<file path="config.mk">
export PLATFORM = asap7
export DESIGN_NAME = clock_gen
export DESIGN_NICKNAME = d
export VERILOG_FILES = /design/src/rtl/clock_gen.sv
export SDC_FILE = /design/constraint.sdc
export NUM_CORES = 1
export LEC_CHECK = 0
export BUFFER_PORTS_ARGS = -buffer_cell BUFx2_ASAP7_75t_R
export CORE_UTILIZATION = 60
export CORNER = TC
export CTS_CLUSTER_DIAMETER = 10
export CTS_CLUSTER_SIZE = 12
export DETAILED_ROUTE_END_ITERATION = 16
export PLACE_DENSITY = 0.95
export SYNTH_ARGS = -nofsm -noshare
export SYNTH_HDL_FRONTEND = slang
export SYNTH_SLANG_ARGS = --single-unit
</file>
<file path="constraint.sdc">
# times in ps, capacitances in fF
create_clock -name clk -period 835 [get_ports clk]
set_clock_uncertainty 20 [all_clocks]
set_input_delay 167 -clock clk [delete_from_list [all_inputs] [get_ports clk]]
set_output_delay 167 -clock clk [all_outputs]
set_load 10 [all_outputs]
</file>
<file path="src/rtl/clock_gen.sv">
// clock_gen: timing and sequencing block for the multi-cycle RISC-V core.
// A programmable divider produces a tick every div_val+1 enabled cycles; each
// tick may step a five-phase sequencer (FETCH..WRITEBACK), subject to stall
// and single-step gating. Only single-domain enables are produced.
//
// Ports:
//   clk          system clock, rising edge
//   rst          synchronous active-high reset
//   en           global run enable (0 freezes divider and sequencer)
//   div_val      tick period minus one
//   stall        hold current phase, divider keeps running
//   step_mode    1 = advance only on a pending step request
//   step         step request, edge-detected internally
//   tick         one-cycle pulse per divider period
//   adv          pulse in the first cycle of a new phase
//   phase        encoded phase 0..4
//   phase_onehot bit i = (phase == i)
//   instr_done   pulse on entry to FETCH from WRITEBACK
//   instr_count  retired instructions, wraps
module clock_gen #(
  parameter int DIV_WIDTH = 8,
  parameter int CNT_WIDTH = 32
) (
  input  logic                 clk,
  input  logic                 rst,
  input  logic                 en,
  input  logic [DIV_WIDTH-1:0] div_val,
  input  logic                 stall,
  input  logic                 step_mode,
  input  logic                 step,
  output logic                 tick,
  output logic                 adv,
  output logic [2:0]           phase,
  output logic [4:0]           phase_onehot,
  output logic                 instr_done,
  output logic [CNT_WIDTH-1:0] instr_count
);

  typedef enum logic [2:0] {
    PH_FETCH     = 3'd0,
    PH_DECODE    = 3'd1,
    PH_EXECUTE   = 3'd2,
    PH_MEMORY    = 3'd3,
    PH_WRITEBACK = 3'd4
  } phase_e;

  logic [DIV_WIDTH-1:0] r_cnt;
  phase_e               r_phase;
  logic [4:0]           r_onehot;
  logic                 r_tick;
  logic                 r_adv;
  logic                 r_done;
  logic [CNT_WIDTH-1:0] r_count;
  logic                 r_step_pend;
  logic                 r_step_prev;

  logic                 w_wrap;
  logic                 w_rise;
  logic                 w_go;
  logic                 w_retire;
  phase_e               w_phase_nxt;
  logic [4:0]           w_onehot_nxt;

  // >= rather than == so a div_val lowered below cnt wraps immediately
  assign w_wrap   = en && (r_cnt >= div_val);
  assign w_rise   = step && !r_step_prev;
  // a pending step only gates the advance in step mode; it is kept otherwise
  assign w_go     = w_wrap && !stall && (!step_mode || r_step_pend);
  assign w_retire = w_go && (r_phase == PH_WRITEBACK);

  always_comb begin
    w_phase_nxt  = r_phase;
    w_onehot_nxt = r_onehot;
    if (w_go) begin
      case (r_phase)
        PH_FETCH:   w_phase_nxt = PH_DECODE;
        PH_DECODE:  w_phase_nxt = PH_EXECUTE;
        PH_EXECUTE: w_phase_nxt = PH_MEMORY;
        PH_MEMORY:  w_phase_nxt = PH_WRITEBACK;
        default:    w_phase_nxt = PH_FETCH;  // WRITEBACK and illegal 5..7
      endcase
      case (w_phase_nxt)
        PH_FETCH:     w_onehot_nxt = 5'b00001;
        PH_DECODE:    w_onehot_nxt = 5'b00010;
        PH_EXECUTE:   w_onehot_nxt = 5'b00100;
        PH_MEMORY:    w_onehot_nxt = 5'b01000;
        PH_WRITEBACK: w_onehot_nxt = 5'b10000;
        default:      w_onehot_nxt = 5'b00000;
      endcase
    end
  end

  always_ff @(posedge clk) begin
    if (rst) begin
      r_phase  <= PH_FETCH;
      r_onehot <= 5'b00001;
    end else begin
      r_phase  <= w_phase_nxt;
      r_onehot <= w_onehot_nxt;
    end
  end

  always_ff @(posedge clk) begin
    if (rst) begin
      r_cnt       <= '0;
      r_tick      <= 1'b0;
      r_adv       <= 1'b0;
      r_done      <= 1'b0;
      r_count     <= '0;
      r_step_pend <= 1'b0;
      r_step_prev <= 1'b0;
    end else begin
      if (w_wrap)  r_cnt <= '0;
      else if (en) r_cnt <= r_cnt + 1'b1;
      r_tick      <= w_wrap;
      r_adv       <= w_go;
      r_done      <= w_retire;
      if (w_retire) r_count <= r_count + 1'b1;
      r_step_prev <= step;
      // a fresh edge wins over consumption in the same cycle
      if (w_rise)                  r_step_pend <= 1'b1;
      else if (w_go && step_mode)  r_step_pend <= 1'b0;
    end
  end

  assign tick         = r_tick;
  assign adv          = r_adv;
  assign phase        = r_phase;
  assign phase_onehot = r_onehot;
  assign instr_done   = r_done;
  assign instr_count  = r_count;

endmodule

</file>
==> results of run 1 <==
## registers in the layout (all words and copies together) (netlist names)
signal and flops:
instr_done 1, phase 3, instr_count 32, r_step_prev 1, phase_onehot 4, r_cnt 8
r_step_pend 1, adv 1, tick 1
## power by group through the flow
stage	logic [uW]	clock network [uW]	registers [uW]
after floorplan	3.90	0	77.5
after global placement	5.53	0	77.5
after detailed placement	5.69	0	77.5
after CTS	5.68	41.2	74.1
after global routing	5.94	42.9	74.1
final	5.67	41.0	74.1
## stage by stage
stage	utilization [%]	setup WS, ps	std cells
after floorplan	-	417.3	305
after global placement	69.13	371.8	405
after detailed placement	69.13	369.3	405
after CTS	70.53	423.2	413
after global routing	70.53	413.0	413
final	70.53	423.9	413
## cells in the final DEF (no fill, tap or decap), types with 4 or more instances in the layout
master     n
AND2x2    11
XOR2x2     7
OR2x2     12
OA211x2    9
OA21x2    16
OR4x1     12
AND3x1    16
NAND2x1    7
INVx1     45
DFFHQNx1  52
BUFx2     61
OAI21x1   20
OR3x1     16
OR5x1      7
AND4x1     7
AOI21x1   11
XNOR2x2    4
NOR2x1    15
AO21x1    11
## worst max-delay path, delay by kind of cell (launching register included)
family	cells	cell delay, ps
flops	1	88
buf+inv	2	75
## path summary, 6_finish.rpt
path,end,start,depth (start not counted)
min reg2reg,instr_count[30],instr_count[30],1
max,phase[2],phase[2],2
max reg2reg,instr_count[31],instr_count[0],6
min,instr_count[30],instr_count[30],1
## cell type report
type / count / area (um2)
Tap cell: 58 / 1.691
Sequential cell: 52 / 15.16
Clock inverter: 1 / 0.1021
Timing Repair Buffer: 57 / 4.170
Clock buffer: 7 / 0.7727
Inverter: 45 / 1.968
Multi-Input combinational cell: 193 / 20.27
Fill cell: 334 / 18.44
## layer usage
metal | share of wire, % | up-vias | GRT usage, %
M6 | 0 | 0 | 0
M3 | 52 | 134 | 18.16
M2 | 35 | 1472 | 17.02
M7 | 0 | - | 0
M1 | - | 1136 | -
M5 | 2.8 | 0 | 2.128
M4 | 10 | 27 | 3.959
## cell families after synthesis
family / count (synthesis) / share of synthesized area, %
adders and majority gates: 2 / 0.6792
DFF: 52 / 39.25
buffers and inverters: 60 / 8.302
and+or+nand+nor: 107 / 26.08
AOI/OAI and AO/OA: 73 / 21.13
xor gates and xnor gates: 11 / 4.566
==> results.tsv, run 1 <==
stage	metric	value	unit
run_status	run_status	finished, final reports clean	
routing	vias	2769	
clocking	cts_tree	built	
logic_synthesis	ys_async_sr_fraction	0	%
clocking	cts_made_buffers	5	
clocking	h-tree-depth	2	
timing	hold_viol	0	
layout	stdcell_area	44.13	um2
clocking	clock_sink_count	52	
placed_design	dp_hpwl	519	um
setup_path	path_cells	INVx1 > BUFx2	
logic_synthesis	synth_common_cells	DFFHQNx1 (52), INVx1 (45), OAI21x1 (20)	
floorplanning	initial_core_util	61.74	%
routing	wl_m2	242	um
power_and_ir_drop	p_sw	27.66	uW
power_and_ir_drop	p_total	120.7	uW
grt	grt_util_all_layers	8.509	%
worst_hold_path	min_path_type	register to register	
power_and_ir_drop	vdd_drop_max	0.0009522	V
routing	first_pass_iters	3	
clocking	clock_latency	59	ps
grt	grt_pass1_vias	2714	
logic_synthesis	ys_seq_area_share	39.25	%
grt	grt_pass1_wl	1.134	mm
setup_path	critPathCaptureType	output pin	
placed_design	post_dp_cell_area	43.26	um2
routing	wl_m3	353	um
logic_synthesis	synth_cell_types	27	
grt	grt_max_degree	43	
floorplanning	die_w	10.02	um
routing	routed_wl	683	um
clocking	cts_setup_buffers	0	
power_and_ir_drop	p_leak	0.04192	uW
floorplanning	coreArea	62.58	um2
power_and_ir_drop	power_density	2736	nW/um2
timing	setup_tns	0	ps
run	drv_cap	0	
logic_synthesis	syn_nets	319	
floorplanning	die_y	10.02	um
timing	grt_setup_unrepaired	no	
logic_synthesis	syn_area	38.64	um2
logic_synthesis	synth.avg_cell_area	0.1267	um2
logic_synthesis	ys_ff_latch	52	
timing	worst_pin_slew	225.9	ps
routing	postRouteAntennaNets	0	
routing	dr_wl_m4	68	um
power_and_ir_drop	swShare	22.91	%
clocking	post_cts_resized	0	
clocking	ctsLongestPathBuffers	2	
layout	syn_to_final_growth	14.23	%
timing	finalCritPeriodShare	49.23	%
setup_path	required	648	ps
timing	setup_viol	0	
routing	viasPerCell	6.705	
layout	diodes	0	
clocking	cts_hold_buffers	0	
setup_path	cp-start-kind	register	
layout	drive_gt1_share	36.34	%
setup_path	crit_fanout	9	
power_and_ir_drop	pwr-share-seq	61.4	%
setup_path	crit_slowest_cell	DFFHQNx1	
timing	drv_slew	0	
setup_path	path_class	register to output pin	
logic_synthesis	synth_area_leader_cell	DFFHQNx1	
setup_path	worst-r2r-setup-slack	444	ps
floorplanning	ios	57	
clocking	clockRootBuffer	BUFx2	
logic_synthesis	synth_most_common_cell	DFFHQNx1	
grt	grt_remaining_overflow	0	
floorplanning	num_rows	29	
timing	fin_crit	411.1	ps
setup_path	slowest_delay	88	ps
layout	nets	368	
power_and_ir_drop	combPwrFrac	4.7	%
timing	slew_headroom	29.41	%
setup_path	worst-endpoint-arrival	224	ps
routing	drcViolationCount	0	
power_and_ir_drop	pwr-share-clk	33.9	%
routing	routedWlPerCell	1.654	um
placed_design	place.gp.congestion	0.5656	
clocking	clk_pin_slew_worst_paths	48	ps
logic_synthesis	synthTopCellsByArea	DFFHQNx1 (39%), OAI21x1 (6.0%), INVx1 (5.1%), OA21x2 (4.2%), AND3x1 (3.6%)	
logic_synthesis	yosysTopAreaCellShare	39.25	%
power_and_ir_drop	p_int	93.03	uW
routing	drt_iter0_drc	40	
timing	holdWs	39.31	ps
placed_design	portBuffers	56	
logic_synthesis	synthCells	305	
logic_synthesis	yosysWarnings	1	
timing	max_freq	2433	MHz
floorplanning	die_area	100.5	um2
logic_synthesis	synth_top_flop_cell	DFFHQNx1	
Power figures use the tool's default switching activity.
==> inputs of run 2 (changes only) <==
--- a/config.mk
+++ b/config.mk
@@ -6,12 +6,12 @@
 export NUM_CORES = 1
 export LEC_CHECK = 0
 export BUFFER_PORTS_ARGS = -buffer_cell BUFx2_ASAP7_75t_R
-export CORE_UTILIZATION = 60
+export CORE_UTILIZATION = 51
 export CORNER = TC
 export CTS_CLUSTER_DIAMETER = 10
 export CTS_CLUSTER_SIZE = 12
 export DETAILED_ROUTE_END_ITERATION = 16
-export PLACE_DENSITY = 0.95
+export PLACE_DENSITY = 0.88
 export SYNTH_ARGS = -nofsm -noshare
 export SYNTH_HDL_FRONTEND = slang
 export SYNTH_SLANG_ARGS = --single-unit
==> constraint.sdc (replaced) <==
# times in ps, capacitances in fF
create_clock -name clk -period 350 [get_ports clk]
set_clock_uncertainty 20 [all_clocks]
set_input_delay 70 -clock clk [delete_from_list [all_inputs] [get_ports clk]]
set_output_delay 70 -clock clk [all_outputs]
set_load 10 [all_outputs]
==> run 2 against run 1 <==
Net effect:
- sequential cell count is the same
- clock power grew 98%
- final cell count grew 6.1%
- critical endpoint is now instr_count[31]
==> results.tsv, run 2 (synthesized netlist as in run 1, its figures left out) <==
stage	metric	value	unit
run_status	run_status	finished, final reports clean	
setup_path	path_buf_inv	0	
setup_path	path_cells	OR5x1 > OR4x1 > OR2x2 > OR4x1 > OAI21x1 > AND3x1	
power_and_ir_drop	p_leak	0.04622	uW
setup_path	path_class	register to register	
clocking	cts_hold_buffers	0	
timing	worst_pin_slew	80.67	ps
clocking	ctsLongestPathBuffers	2	
floorplanning	initial_core_util	53.43	%
floorplanning	die_w	10.70	um
timing	setup_viol	0	
floorplanning	coreArea	72.32	um2
setup_path	worst-endpoint-arrival	363	ps
grt	grt_util_all_layers	7.466	%
grt	grt_pass1_wl	1.128	mm
grt	grt_max_degree	25	
routing	routedWlPerCell	1.566	um
setup_path	crit_fanout	6	
clocking	cts_setup_buffers	0	
timing	finalCritPeriodShare	96.75	%
clocking	clockRootBuffer	BUFx2	
setup_path	critPathCaptureType	register	
layout	nets	389	
clocking	clock_latency	58	ps
clocking	h-tree-depth	2	
layout	stdcell_count	438	
layout	syn_to_final_growth	19.21	%
grt	grt_pass1_vias	2750	
placed_design	dp_hpwl	546.4	um
setup_path	required	374	ps
routing	drcViolationCount	0	
floorplanning	die_y	10.70	um
setup_path	crit_slowest_cell	DFFHQNx1	
placed_design	dp_slack	10.42	ps
timing	grt_setup_unrepaired	no	
clocking	clk_pin_slew_worst_paths	47	ps
layout	fillers	403	
layout	final_common_cell	BUFx2	
worst_hold_path	min_path_type	input port to register	
placed_design	place.gp.congestion	0.5367	
timing	drv_slew	0	
timing	setup_tns	0	ps
routing	viasPerCell	6.541	
grt	grt_remaining_overflow	0	
routing	routed_wl	686	um
routing	postRouteAntennaNets	0	
clocking	cts_tree	built	
floorplanning	die_area	114.6	um2
routing	vias	2865	
layout	diodes	0	
layout	largest_register_ffs	32	
timing	max_freq	2953	MHz
clocking	clock_sink_count	52	
clocking	post_cts_resized	0	
placed_design	dp_cells	430	
power_and_ir_drop	vdd_drop_max	0.001989	V
setup_path	cp-start-kind	register	
routing	drt_iter0_drc	45	
run	drv_cap	0	
timing	fin_crit	338.6	ps
power_and_ir_drop	power_density	5901	nW/um2
timing	slew_headroom	74.79	%
setup_path	worst_path_most_repeated_cell	OR4x1	
floorplanning	ios	57	
setup_path	critical_path.top_delay_family	simple AND/OR/NAND/NOR gates	
setup_path	slowest_delay	69	ps
floorplanning	num_rows	31	
routing	first_pass_iters	4	
layout	layout_common_cells	BUFx2 (61), DFFHQNx1 (52), INVx1 (45)	
placed_design	portBuffers	56	
layout	drive_gt1_share	39.89	%
timing	hold_viol	0	
timing	fin_ws	11.36	ps
clocking	cts_made_buffers	5	
[run 2: changes by cell type in the layout (fill, tap and decap cells not counted)]
| cell | delta |
|---|---|
| BUFx10 | -2 |
| BUFx3 | +18 |
| BUFx4f | +2 |
| BUFx6f | +3 |
| INVx3 | +1 |
| INVx5 | -1 |
[run 2: final timing paths]
check             startpoint               to  slack (ps)  depth (start not counted)
max           instr_count[8]  instr_count[31]          11                          6
min                     step      r_step_prev           5                          2
max reg2reg   instr_count[8]  instr_count[31]          11                          6
min reg2reg  instr_count[30]  instr_count[30]          38                          1
[run 2: layout make-up]
class | count | area, um2 | area share (%)
Clock buffer | 7 | 0.5978 | 1.298
Clock inverter | 1 | 0.07290 | 0.1583
Inverter | 45 | 1.968 | 4.274
Multi-Input combinational cell | 193 | 20.27 | 44.00
Sequential cell | 52 | 15.16 | 32.92
Tap cell | 62 | 1.808 | 3.925
Timing Repair Buffer | 78 | 6.182 | 13.42
[run 2: worst register-to-register path, delay by kind of cell, from the launching register on]
kind | cells | stage delay, ps
AND/OR/NAND/NOR | 5 | 220
flip-flops | 1 | 69
AO/OA/AOI/OAI | 1 | 16
[run 2: stage by stage]
step | utilization, % | hold slack, ps | power (uW) | instance area (um2)
floorplan | - | 34.18 | 194.1 | 38.64
global placement | 62.76 | 38.15 | 198.9 | 45.39
detailed placement | 62.76 | 39.89 | 199.1 | 45.39
CTS | 63.69 | 4.071 | 272.4 | 46.06
global route | 63.69 | 1.453 | 277.5 | 46.06
finish | 63.69 | 5.281 | 271.8 | 46.06
[run 2: routing by layer]
layer  track usage [%]  vias up  wire length [um]
M5               2.026        0                23
M4               3.462       25                75
M6                   0        0                 0
M3               15.56      161               340
M7                   0        -                 0
M2               15.20     1501               247
M1                   -     1178                 -
[run 2: report_power, final]
group	switching, uW	total (uW)	leakage [uW]	internal [uW]
clock network	54.8	81.0	0.000691	26.2
logic	7.30	14.0	0.0341	6.63
registers	1.44	177	0.0114	175
